[src/rtl/fir_buf_sequencer.sv]
// fir_buf_sequencer: writes incoming samples into a circular dual-port sample
// RAM. Once TAPS samples have been stored, each new write is followed by a
// read pass that walks the newest TAPS samples from oldest to newest, with
// the matching coefficient index alongside.
//
// Ports:
//   clk, rst            system clock, synchronous active-high reset
//   wrt_smpl, new_smpl  single-cycle sample-store request and its data
//   mem_we/waddr/wdata  RAM write port
//   mem_raddr           RAM read address of the current tap
//   coef_addr           coefficient index of the current tap
//   sequencing          mem_raddr/coef_addr carry a valid tap
//   first_tap/last_tap  first/last tap of a pass
//   primed              TAPS samples written since reset
//   overrun             sticky: a sample was dropped
//
// Build option: define SEQ_SKID_EN to hold one colliding sample in a skid
// register instead of dropping it.
module fir_buf_sequencer #(
  parameter int unsigned DEPTH = 1536,
  parameter int unsigned TAPS  = 1021,
  parameter int unsigned AW    = 11
) (
  input  logic          clk,
  input  logic          rst,
  input  logic          wrt_smpl,
  input  logic [15:0]   new_smpl,
  output logic          mem_we,
  output logic [AW-1:0] mem_waddr,
  output logic [15:0]   mem_wdata,
  output logic [AW-1:0] mem_raddr,
  output logic [AW-1:0] coef_addr,
  output logic          sequencing,
  output logic          first_tap,
  output logic          last_tap,
  output logic          primed,
  output logic          overrun
);

  localparam int unsigned FW = $clog2(TAPS + 1);
  localparam int unsigned XW = AW + 1;
  localparam logic        ONE_TAP = (TAPS == 1);

  typedef enum logic [1:0] {IDLE, WRITE, SEQ} state_e;

  state_e        state_q;
  logic [AW-1:0] wptr_q;
  logic [FW-1:0] fill_q;
  logic          mem_we_q, seq_q, first_q, last_q, primed_q, overrun_q;
  logic [AW-1:0] waddr_q, raddr_q, coef_q;
  logic [15:0]   wdata_q;
`ifdef SEQ_SKID_EN
  logic          skid_vld_q;
  logic [15:0]   skid_q;
  logic          skid_load_d;
`endif

  logic [AW-1:0] wptr_inc_d, seq_start_d, raddr_inc_d, wr_addr_d;
  logic [XW-1:0] wptr_ext_d;
  logic          fill_full_d, seq_last_d, exit_d, go_write_d, drop_d;
  logic [15:0]   wr_data_d;

  // Pointer arithmetic; start address computed in AW+1 bits so that the
  // DEPTH correction never relies on 2^AW wrap.
  always_comb begin
    wptr_inc_d  = (wptr_q == AW'(DEPTH - 1)) ? '0 : wptr_q + AW'(1);
    wptr_ext_d  = XW'(wptr_inc_d);
    seq_start_d = (wptr_ext_d >= XW'(TAPS)) ? AW'(wptr_ext_d - XW'(TAPS))
                                            : AW'(wptr_ext_d + XW'(DEPTH) - XW'(TAPS));
    raddr_inc_d = (raddr_q == AW'(DEPTH - 1)) ? '0 : raddr_q + AW'(1);
    fill_full_d = (fill_q >= FW'(TAPS - 1));
    seq_last_d  = (coef_q == AW'(TAPS - 1));
    // A write launched from WRITE targets the pointer being advanced now.
    wr_addr_d   = (state_q == WRITE) ? wptr_inc_d : wptr_q;
    exit_d      = ((state_q == WRITE) && !fill_full_d) ||
                  ((state_q == SEQ) && seq_last_d);
  end

  // Write launch and collision handling.
  always_comb begin
    go_write_d = 1'b0;
    wr_data_d  = new_smpl;
    drop_d     = 1'b0;
`ifdef SEQ_SKID_EN
    skid_load_d = 1'b0;
`endif
    case (state_q)
      IDLE: go_write_d = wrt_smpl;
      default: begin
`ifdef SEQ_SKID_EN
        if (exit_d && skid_vld_q) begin
          go_write_d = 1'b1;
          wr_data_d  = skid_q;
          drop_d     = wrt_smpl;
        end else if (exit_d) begin
          // Skid is empty: a request in the exit cycle is written directly.
          go_write_d = wrt_smpl;
        end else if (wrt_smpl) begin
          drop_d      = skid_vld_q;
          skid_load_d = !skid_vld_q;
        end
`else
        drop_d = wrt_smpl;
`endif
      end
    endcase
  end

  // FSM and all registered outputs.
  always_ff @(posedge clk) begin
    if (rst) begin
      state_q   <= IDLE;
      wptr_q    <= '0;
      fill_q    <= '0;
      mem_we_q  <= 1'b0;
      waddr_q   <= '0;
      wdata_q   <= '0;
      raddr_q   <= '0;
      coef_q    <= '0;
      seq_q     <= 1'b0;
      first_q   <= 1'b0;
      last_q    <= 1'b0;
      primed_q  <= 1'b0;
      overrun_q <= 1'b0;
`ifdef SEQ_SKID_EN
      skid_vld_q <= 1'b0;
      skid_q     <= '0;
`endif
    end else begin
      mem_we_q <= 1'b0;
      first_q  <= 1'b0;
      if (drop_d) overrun_q <= 1'b1;
`ifdef SEQ_SKID_EN
      if (skid_load_d) begin
        skid_q     <= new_smpl;
        skid_vld_q <= 1'b1;
      end else if (exit_d) begin
        skid_vld_q <= 1'b0;
      end
`endif
      if (go_write_d) begin
        mem_we_q <= 1'b1;
        waddr_q  <= wr_addr_d;
        wdata_q  <= wr_data_d;
      end
      case (state_q)
        IDLE: if (go_write_d) state_q <= WRITE;
        WRITE: begin
          wptr_q <= wptr_inc_d;
          if (fill_q != FW'(TAPS)) fill_q <= fill_q + FW'(1);
          if (fill_full_d) begin
            primed_q <= 1'b1;
            state_q  <= SEQ;
            raddr_q  <= seq_start_d;
            coef_q   <= '0;
            seq_q    <= 1'b1;
            first_q  <= 1'b1;
            last_q   <= ONE_TAP;
          end else begin
            state_q <= go_write_d ? WRITE : IDLE;
          end
        end
        SEQ: begin
          if (seq_last_d) begin
            seq_q   <= 1'b0;
            last_q  <= 1'b0;
            state_q <= go_write_d ? WRITE : IDLE;
          end else begin
            raddr_q <= raddr_inc_d;
            coef_q  <= coef_q + AW'(1);
            last_q  <= ((coef_q + AW'(1)) == AW'(TAPS - 1));
          end
        end
        default: state_q <= IDLE;
      endcase
    end
  end

  assign mem_we     = mem_we_q;
  assign mem_waddr  = waddr_q;
  assign mem_wdata  = wdata_q;
  assign mem_raddr  = raddr_q;
  assign coef_addr  = coef_q;
  assign sequencing = seq_q;
  assign first_tap  = first_q;
  assign last_tap   = last_q;
  assign primed     = primed_q;
  assign overrun    = overrun_q;

endmodule

[config.mk]
export PLATFORM = asap7
export DESIGN_NAME = fir_buf_sequencer
export DESIGN_NICKNAME = d
export VERILOG_FILES = /design/src/rtl/fir_buf_sequencer.sv
export SDC_FILE = /design/constraint.sdc
export NUM_CORES = 1
export LEC_CHECK = 0
export ABC_CLOCK_PERIOD_IN_PS = 280
export BUFFER_PORTS_ARGS = -buffer_cell BUFx2_ASAP7_75t_R
export CAP_MARGIN = 20
export CORE_ASPECT_RATIO = 2
export CORE_MARGIN = 1
export CORE_UTILIZATION = 25
export CORNER = TC
export DETAILED_ROUTE_END_ITERATION = 8
export PLACE_DENSITY = 0.53
export SKIP_LAST_GASP = 1
export SLEW_MARGIN = 20
export SYNTH_ARGS = -nofsm -noshare
export SYNTH_HDL_FRONTEND = slang
export SYNTH_SLANG_ARGS = --single-unit
export TNS_END_PERCENT = 100
[constraint.sdc]
# times in ps, capacitances in fF
create_clock -name clk -period 280 [get_ports clk]
set_input_delay 28 -clock clk [delete_from_list [all_inputs] [get_ports clk]]
set_output_delay 28 -clock clk [all_outputs]
set_load 10 [all_outputs]
==> flow_metrics.tcl, run 1 <==
set metrics [dict create \
    grt_pass1_wl_mm 2.00 \
    insertion_delay_ps 55 \
    synth-seq-area-share_pct 39.7 \
    cp.arrival_ps 322 \
    hpwl_microns 967 \
    fill_cells 1109 \
    cts_buffers 9 \
    status "finished clean" \
    cts_root_buf "BUFx8" \
    maxCapViolations 0 \
    area_growth_pct 26.6 \
    syn_avg_cell_area_sq_um 0.126 \
    grt_setup_unrepaired "true" \
    vias 4346 \
    fin_nets 583 \
    diodes 0 \
    worstPathRequired_ps 330 \
    crit_fanout 13 \
    worst_pin_slew_ps 130 \
    synth_cells 456 \
    max_freq_mhz 3670 \
    synthArstFlopShare_pct 0 \
    area.sequential_sq_um 22.7 \
    tns_ps 0 \
    slowest_stage "OR5x1" \
    drt_iter0_drc 88 \
    wl_per_cell_microns 1.76 \
    finalCriticalPeriod_ps 273 \
    vdd_drop_max_v 0.00334 \
    track_usage_pct 5.17 \
    fin_crit_sh_pct 97.4 \
    setup_viol 0 \
    rows 79 \
    synth-main-ff-cell "DFFHQNx1" \
    fin_cells 727 \
    end_kind "register" \
    overflow 0 \
    dp.cells 706 \
    wirelength_mm 1.28 \
    clk_pin_slew_ps 19 \
    grt_pass1_vias 4056 \
    viasPerCell 5.98 \
    gr-usage-m4_pct 1.94 \
    core_area_sq_um 227 \
    grtUsagem2_pct 11.5 \
    grt_max_degree 36 \
    worst-setup-path-type "register to register" \
    ys.warnings.count 1 \
    globalRoute.busiestLayer "M2" \
    drive_gt1_share_pct 46.9 \
    syn-cell-area_sq_um 57.3 \
    finalClockSkew_ps 3.99 \
    fp.dieArea_sq_um 298 \
    grtUsagem3_pct 10.4 \
    leakage_nw 73.5 \
    drcViolationCount 0 \
    crit_path_start_kind "register" \
    relSlewSlack_pct 59.5 \
    firstDrtPassIters 3 \
    layout_commonest_cell "DFFHQNx1" \
    power_density_nw_per_um2 10600 \
    die_h_microns 23.4 \
    routabilityCongestion 0.540 \
    slowest_delay_ps 55 \
    ys_types 31 \
    pin_count 74 \
    cts_sinks 78 \
    stdcell_area_sq_um 72.6 \
    timing.hold.ws_ps 15.0 \
    ant_nets 0 \
    path_cells "OR3x1 > OR5x1 > AOI22x1 > BUFx6f > BUFx3 > NOR2x1 > OA211x2" \
    final_cell_mix "78 x DFFHQNx1, 75 x BUFx2, 65 x INVx1" \
    slew_violations 0 \
    synth.net_count 475 \
    min_path_type "input port to register" \
    cts_htree_levels 3 \
    hold_viol 0 \
    multi_input_area_sq_um 28.8 \
    dpl_cell_area_sq_um 69.1 \
    tritoncts "done" \
    fp.dieW_microns 12.7 \
    fin_util_pct 32.0 \
    synth_seq_cells 78 \
    clockBufferDepth 2 \
    initial_core_util_pct 25.3 \
    numPortBuffers 73 \
]
## area by class of cell
type,instances,share of cell area [%]
Timing Repair Buffer,131,14.5
Clock inverter,2,0.241
Multi-Input combinational cell,278,39.7
Inverter,66,4.00
Sequential cell,78,31.3
Tap cell,158,6.35
Clock buffer,14,3.92
## registers in the layout (all words and copies together) (netlist names)
name,flops
last_tap,1
mem_waddr,11
wptr_q,11
coef_addr,11
overrun,1
primed,1
first_tap,1
mem_wdata,16
mem_raddr,11
mem_we,1
sequencing,1
state_q,2
fill_q,10
## Yosys cell counts, drive strengths merged, types with 2 or more instances
cell type | instances | area [sq um]
INV | 66 | 2.90
OA211 | 40 | 4.67
OAI21 | 18 | 2.10
AOI21 | 9 | 1.05
XOR2 | 6 | 0.962
NOR3 | 3 | 0.481
AND4 | 2 | 0.204
OR3 | 22 | 1.92
AND2 | 20 | 1.75
AO221 | 5 | 0.744
OR2 | 27 | 2.36
AO32 | 4 | 0.467
NAND2 | 21 | 1.90
AND3 | 23 | 2.01
DFFHQN | 78 | 22.7
NOR2 | 13 | 1.14
OA21 | 15 | 1.53
OR4 | 17 | 1.75
OR5 | 10 | 1.17
AO21 | 14 | 1.22
XNOR2 | 6 | 0.962
BUF | 34 | 2.89
## what timing repair did
action,in CTS,in global routing
endpoints found under the setup margin,0,4
resized for setup,0,1
endpoints found under the hold margin,2,0
setup buffers,0,4
hold buffers,1,0
## worst max-delay path, delay by kind of cell (launching register included)
family,cells,cell delay [ps]
buffers and inverters,2,51
AO/OA/AOI/OAI,2,54
flip-flops,1,54
AND/OR/NAND/NOR,3,108
## worst paths after layout
path | start | endpoint | slack (ps) | cells after the start
max | coef_addr[8]$_SDFFE_PP0P_ | mem_raddr[4]$_SDFFE_PP0P_ | 7 | 7
min | rst | overrun$_SDFFE_PP0P_ | 15 | 3
max reg2reg | coef_addr[8]$_SDFFE_PP0P_ | mem_raddr[4]$_SDFFE_PP0P_ | 7 | 7
min reg2reg | overrun$_SDFFE_PP0P_ | overrun$_SDFFE_PP0P_ | 54 | 1
## power breakdown
| group | internal, mW | leakage [nW] | total, mW | switching, mW |
|---|---|---|---|---|
| Sequential | 0.342 | 17.3 | 0.345 | 0.00366 |
| Combinational | 0.0320 | 52.0 | 0.0909 | 0.0588 |
| Clock | 0.209 | 4.30 | 0.336 | 0.127 |
| Total | 0.582 | 73.5 | 0.772 | 0.189 |
## routing by layer
metal / share of wire (%) / vias to the layer above / wire length, microns
M3: 49 / 202 / 629
M1: - / 1774 / -
M7: 0 / - / 0
M2: 41 / 2336 / 525
M5: 2.2 / 0 / 28
M6: 0 / 0 / 0
M4: 7.4 / 34 / 94
## kinds of logic after synthesis
kind of cell	count (synthesis)	share of synthesized area, %
AO/OA/AOI/OAI	108	21.3
AND/OR/NAND/NOR	158	25.6
XOR/XNOR	12	3.36
flip-flops	78	39.7
buffers and inverters	100	10.1
## through the flow
| step | total power [mW] | setup WS (ps) |
|---|---|---|
| 6_report | 0.772 | 7.28 |
| 5_1_grt | 0.791 | -1.33 |
| 4_1_cts | 0.780 | 4.06 |
| 3_5_place_dp | 0.448 | 1.69 |
| 3_3_place_gp | 0.448 | 4.56 |
| 2_1_floorplan | 0.428 | -0.565 |
(Power assumes the default switching activity.)
==> run 2: changes to the inputs <==
--- a/config.mk
+++ b/config.mk
@@ -9,7 +9,7 @@
 export BUFFER_PORTS_ARGS = -buffer_cell BUFx2_ASAP7_75t_R
 export CAP_MARGIN = 20
 export CORE_ASPECT_RATIO = 2
-export CORE_MARGIN = 1
+export CORE_MARGIN = 1.5
 export CORE_UTILIZATION = 25
 export CORNER = TC
 export DETAILED_ROUTE_END_ITERATION = 8
==> flow_metrics.tcl, run 2 (synthesis gave the netlist of run 1 again) <==
set metrics [dict create \
    viasPerCell 6.06 \
    final_cell_mix "78 x DFFHQNx1, 76 x BUFx2, 64 x INVx1" \
    cts_sinks 78 \
    end_kind "register" \
    numPortBuffers 73 \
    grt_pass1_vias 4234 \
    wirelength_mm 1.40 \
    timing.hold.ws_ps 14.2 \
    crit_fanout 9 \
    preCtsSetupSlack_ps 2.22 \
    grt_pass1_wl_mm 2.18 \
    worst_pin_slew_ps 96.0 \
    finalCriticalPeriod_ps 277 \
    drcViolationCount 0 \
    cp.arrival_ps 338 \
    p_clk_share_pct 34.7 \
    diodes 0 \
    leakage_nw 72.5 \
    status "finished clean" \
    maxCapViolations 0 \
    fin_util_pct 31.9 \
    stdcell_area_sq_um 71.8 \
    cts_buffers 9 \
    vdd_drop_max_v 0.00389 \
    min_path_type "input port to register" \
    drive_gt1_share_pct 47.5 \
    wl_per_cell_microns 1.93 \
    insertion_delay_ps 67 \
    fin_crit_sh_pct 98.9 \
    track_usage_pct 5.15 \
    worstPathRequired_ps 341 \
    fin_nets 586 \
    vias 4405 \
    relSlewSlack_pct 70.0 \
    worst-setup-path-type "register to register" \
    combPwrFrac_pct 13.7 \
    dpl_cell_area_sq_um 69.4 \
    clockBufferDepth 2 \
    sequentialPowerShare_pct 51.6 \
    routabilityCongestion 0.515 \
    hold_viol 0 \
    max_freq_mhz 3610 \
    core_area_sq_um 225 \
    power_switching_share_pct 26.8 \
    tritoncts "done" \
    fp.dieArea_sq_um 335 \
    initial_core_util_pct 25.5 \
    layout_commonest_cell "DFFHQNx1" \
    setup_viol 0 \
    overflow 0 \
    fill_cells 1080 \
    grt_max_degree 25 \
    firstDrtPassIters 4 \
    largest_register_ff_count 16 \
    p_sw_mw 0.178 \
    cts_root_buf "BUFx4" \
    hpwl_mm 1.11 \
    power_density_nw_per_um2 9260 \
    internal-power_mw 0.486 \
    startpoint "coef_addr[8]$_SDFFE_PP0P_" \
    area_growth_pct 25.2 \
    reg2reg_from "coef_addr[8]$_SDFFE_PP0P_" \
    rows 78 \
    clk_pin_slew_ps 25 \
    drt_iter0_drc 98 \
    cts_htree_levels 3 \
    setup_ws_ps 3.01 \
    die_h_microns 24.4 \
    ant_nets 0 \
    holdCritStartpoint "new_smpl[3]" \
    fp.dieW_microns 13.7 \
    crit_path_start_kind "register" \
    pin_count 74 \
    finalClockSkew_ps 4.46 \
    slew_violations 0 \
    grt_setup_unrepaired "true" \
]
## run 2: final timing paths
check                                    to  slack [ps]  depth (start not counted)
setup / recovery  coef_addr[9]$_SDFFE_PP0P_           3                          6
hold / removal    mem_wdata[3]$_SDFFE_PP0P_          14                          3
setup reg to reg  coef_addr[9]$_SDFFE_PP0P_           3                          6
hold reg to reg        overrun$_SDFFE_PP0P_          53                          1
## run 2: metrics by stage
stage	power, mW	setup TNS (ps)	std cells
6_report	0.665	0	727
5_1_grt	0.685	-6.07	727
4_1_cts	0.673	0	723
3_5_place_dp	0.449	0	706
3_3_place_gp	0.448	0	706
2_1_floorplan	0.428	-1.19	456
## run 2: power by group through the flow
stage	logic (mW)	registers, mW	clock network, mW
floorplan	0.0705	0.357	0
global placement	0.0913	0.357	0
detailed placement	0.0919	0.357	0
CTS	0.0926	0.343	0.237
global route	0.0955	0.344	0.246
finish	0.0913	0.343	0.230
## run 2: timing repair
| action | CTS | global route |
|---|---|---|
| hold buffers | 2 | 0 |
| resized for setup | 1 | 2 |
| endpoints found under the hold margin | 2 | 0 |
| setup endpoints to repair | 1 | 2 |
| pin swaps | 0 | 1 |
| setup buffers | 0 | 4 |
## run 2: layout make-up
class                      instances  area [sq um]  share of cell area (%)
tap                              156          4.55                    6.34
multi-input combinational        278          28.8                    40.2
timing repair buffer             134          10.9                    15.2
clock buffer                      14          1.72                    2.40
clock inverter                     1         0.102                   0.142
sequential                        78          22.7                    31.7
inverter                          66          2.92                    4.06
## run 2: worst max-delay path, cell delays in order, from the launching register on
cell,delay (ps)
DFFHQNx1,57
OR3x1,41
OR5x2,75
NAND2x2,28
BUFx3,25
OAI21x1,8
OA211x2,36
## run 2: per-layer routing
layer | routed length [microns] | GRT usage [%] | share of wire, % | vias to the layer above
M1 | - | - | - | 1779
M2 | 496 | 9.53 | 35 | 2376
M3 | 756 | 11.4 | 54 | 207
M4 | 96 | 1.84 | 6.8 | 43
M5 | 53 | 2.14 | 3.8 | 0
M6 | 0 | 0 | 0 | 0
M7 | 0 | 0 | 0 | -
==> run 3: changes to the inputs <==
--- a/config.mk
+++ b/config.mk
@@ -14,6 +14,7 @@
 export CORNER = TC
 export DETAILED_ROUTE_END_ITERATION = 8
 export PLACE_DENSITY = 0.53
+export RECOVER_POWER = 50
 export SKIP_LAST_GASP = 1
 export SLEW_MARGIN = 20
 export SYNTH_ARGS = -nofsm -noshare
==> flow_metrics.tcl, run 3 (synthesis gave the netlist of run 1 again) <==
set metrics [dict create \
    total_power_mw 0.664 \
    fill_cells 1082 \
    layout_commonest_cell "BUFx2" \
    hold_viol 0 \
    max_freq_mhz 3610 \
    firstDrtPassIters 4 \
    end_kind "register" \
    leakage_nw 72.2 \
    initial_core_util_pct 25.5 \
    viasPerCell 6.06 \
    crit_cells 6 \
    die_h_microns 24.4 \
    maxCapViolations 0 \
    cts_root_buf "BUFx4" \
    setup_ws_ps 3.01 \
    cp.arrival_ps 338 \
    clk_pin_slew_ps 25 \
    worst_pin_slew_ps 96.0 \
    numPortBuffers 73 \
    timing.hold.ws_ps 14.2 \
    vias 4403 \
    fp.dieW_microns 13.7 \
    cts_sinks 78 \
    routabilityCongestion 0.515 \
    hpwl_mm 1.11 \
    rows 78 \
    crit_family "simple AND/OR/NAND/NOR gates" \
    fin_nets 586 \
    path_cells "OR3x1 > OR5x2 > NAND2x2 > BUFx3 > OAI21x1 > OA211x2" \
    dpl_cell_area_sq_um 69.4 \
    tritoncts "done" \
    insertion_delay_ps 67 \
    status "finished clean" \
    ant_nets 0 \
    multi_input_area_sq_um 28.8 \
    fin_crit_sh_pct 98.9 \
    clockBufferDepth 2 \
    vdd_drop_max_v 0.00389 \
    worst-setup-path-type "register to register" \
    finalClockSkew_ps 4.46 \
    preCtsSetupSlack_ps 2.22 \
    drcViolationCount 0 \
    final_cell_mix "81 x BUFx2, 78 x DFFHQNx1, 65 x INVx1" \
    track_usage_pct 5.15 \
    grt_pass1_wl_mm 2.18 \
    setup_viol 0 \
    wirelength_mm 1.40 \
    pin_count 74 \
    grt_pass1_vias 4234 \
    worstPathRequired_ps 341 \
    area.sequential_sq_um 22.7 \
    grt_setup_unrepaired "true" \
    slowest_delay_ps 75 \
    min_path_type "input port to register" \
    wl_per_cell_microns 1.93 \
    cts_htree_levels 3 \
    finalCriticalPeriod_ps 277 \
    cp_num_buf_inv 1 \
    reg2reg_depth 6 \
    power_density_nw_per_um2 9270 \
    slowest_stage "OR5x2" \
    drt_iter0_drc 100 \
    drive_gt1_share_pct 47.3 \
    slew_violations 0 \
    diodes 0 \
    largest_register_ff_count 16 \
    crit_fanout 9 \
    relSlewSlack_pct 70.0 \
    area_growth_pct 25.0 \
    fp.dieArea_sq_um 335 \
    core_area_sq_um 225 \
    overflow 0 \
    min_path_cells 3 \
    stdcell_area_sq_um 71.7 \
    cts_buffers 9 \
    grt_max_degree 25 \
    crit_path_start_kind "register" \
    tns_ps 0 \
]
run 3: cell types whose count changed in the layout (fill, tap and decap cells not counted):
cell / delta
BUFx2: +5
BUFx3: -5
INVx1: +1
INVx2: -1
run 3: layout make-up:
cell class | instances | share of cell area, %
inverters | 66 | 4.05
clock inverters | 1 | 0.142
clock buffers | 14 | 2.40
flip-flops and latches | 78 | 31.7
well taps | 156 | 6.34
repair buffers | 134 | 15.1
multi-input cells | 278 | 40.2
run 3: timing repair:
| action | in CTS | in global routing |
|---|---|---|
| setup buffers | 0 | 4 |
| endpoints found under the setup margin | 1 | 2 |
| hold buffers | 2 | 0 |
| pin swaps | 0 | 1 |
| hold endpoints to repair | 2 | 0 |
| gates resized for setup | 1 | 2 |
run 3: worst paths after layout:
kind | from | endpoint | slack (ps)
setup / recovery | coef_addr[8]$_SDFFE_PP0P_ | coef_addr[9]$_SDFFE_PP0P_ | 3
hold / removal | new_smpl[3] | mem_wdata[3]$_SDFFE_PP0P_ | 14
setup reg to reg | coef_addr[8]$_SDFFE_PP0P_ | coef_addr[9]$_SDFFE_PP0P_ | 3
hold reg to reg | overrun$_SDFFE_PP0P_ | overrun$_SDFFE_PP0P_ | 53
run 3: per-stage QoR:
stage | instances | utilization [%]
detailed placement | 706 | 30.8
CTS | 723 | 31.7
floorplan | 456 | -
global placement | 706 | 30.8
global route | 727 | 31.8
finish | 727 | 31.8
run 3: worst register-to-register path: cells and delay by family, from the launching register on:
family | cells | stage delay [ps]
AOI/OAI and AO/OA | 2 | 45
and+or+nand+nor | 3 | 146
DFF | 1 | 57
buffers and inverters | 1 | 25
run 3: routing by layer:
metal	up-vias	global-route usage (%)	routed length [microns]
M4	43	1.84	96
M3	207	11.4	756
M7	-	0	0
M1	1779	-	-
M5	0	2.14	53
M6	0	0	0
M2	2374	9.53	496
run 3: power by group:
part / total (mW) / switching, mW / internal, mW
Combinational: 0.0909 / 0.0587 / 0.0322
Sequential: 0.343 / 0.00384 / 0.339
Clock: 0.230 / 0.116 / 0.115
Total: 0.664 / 0.178 / 0.486
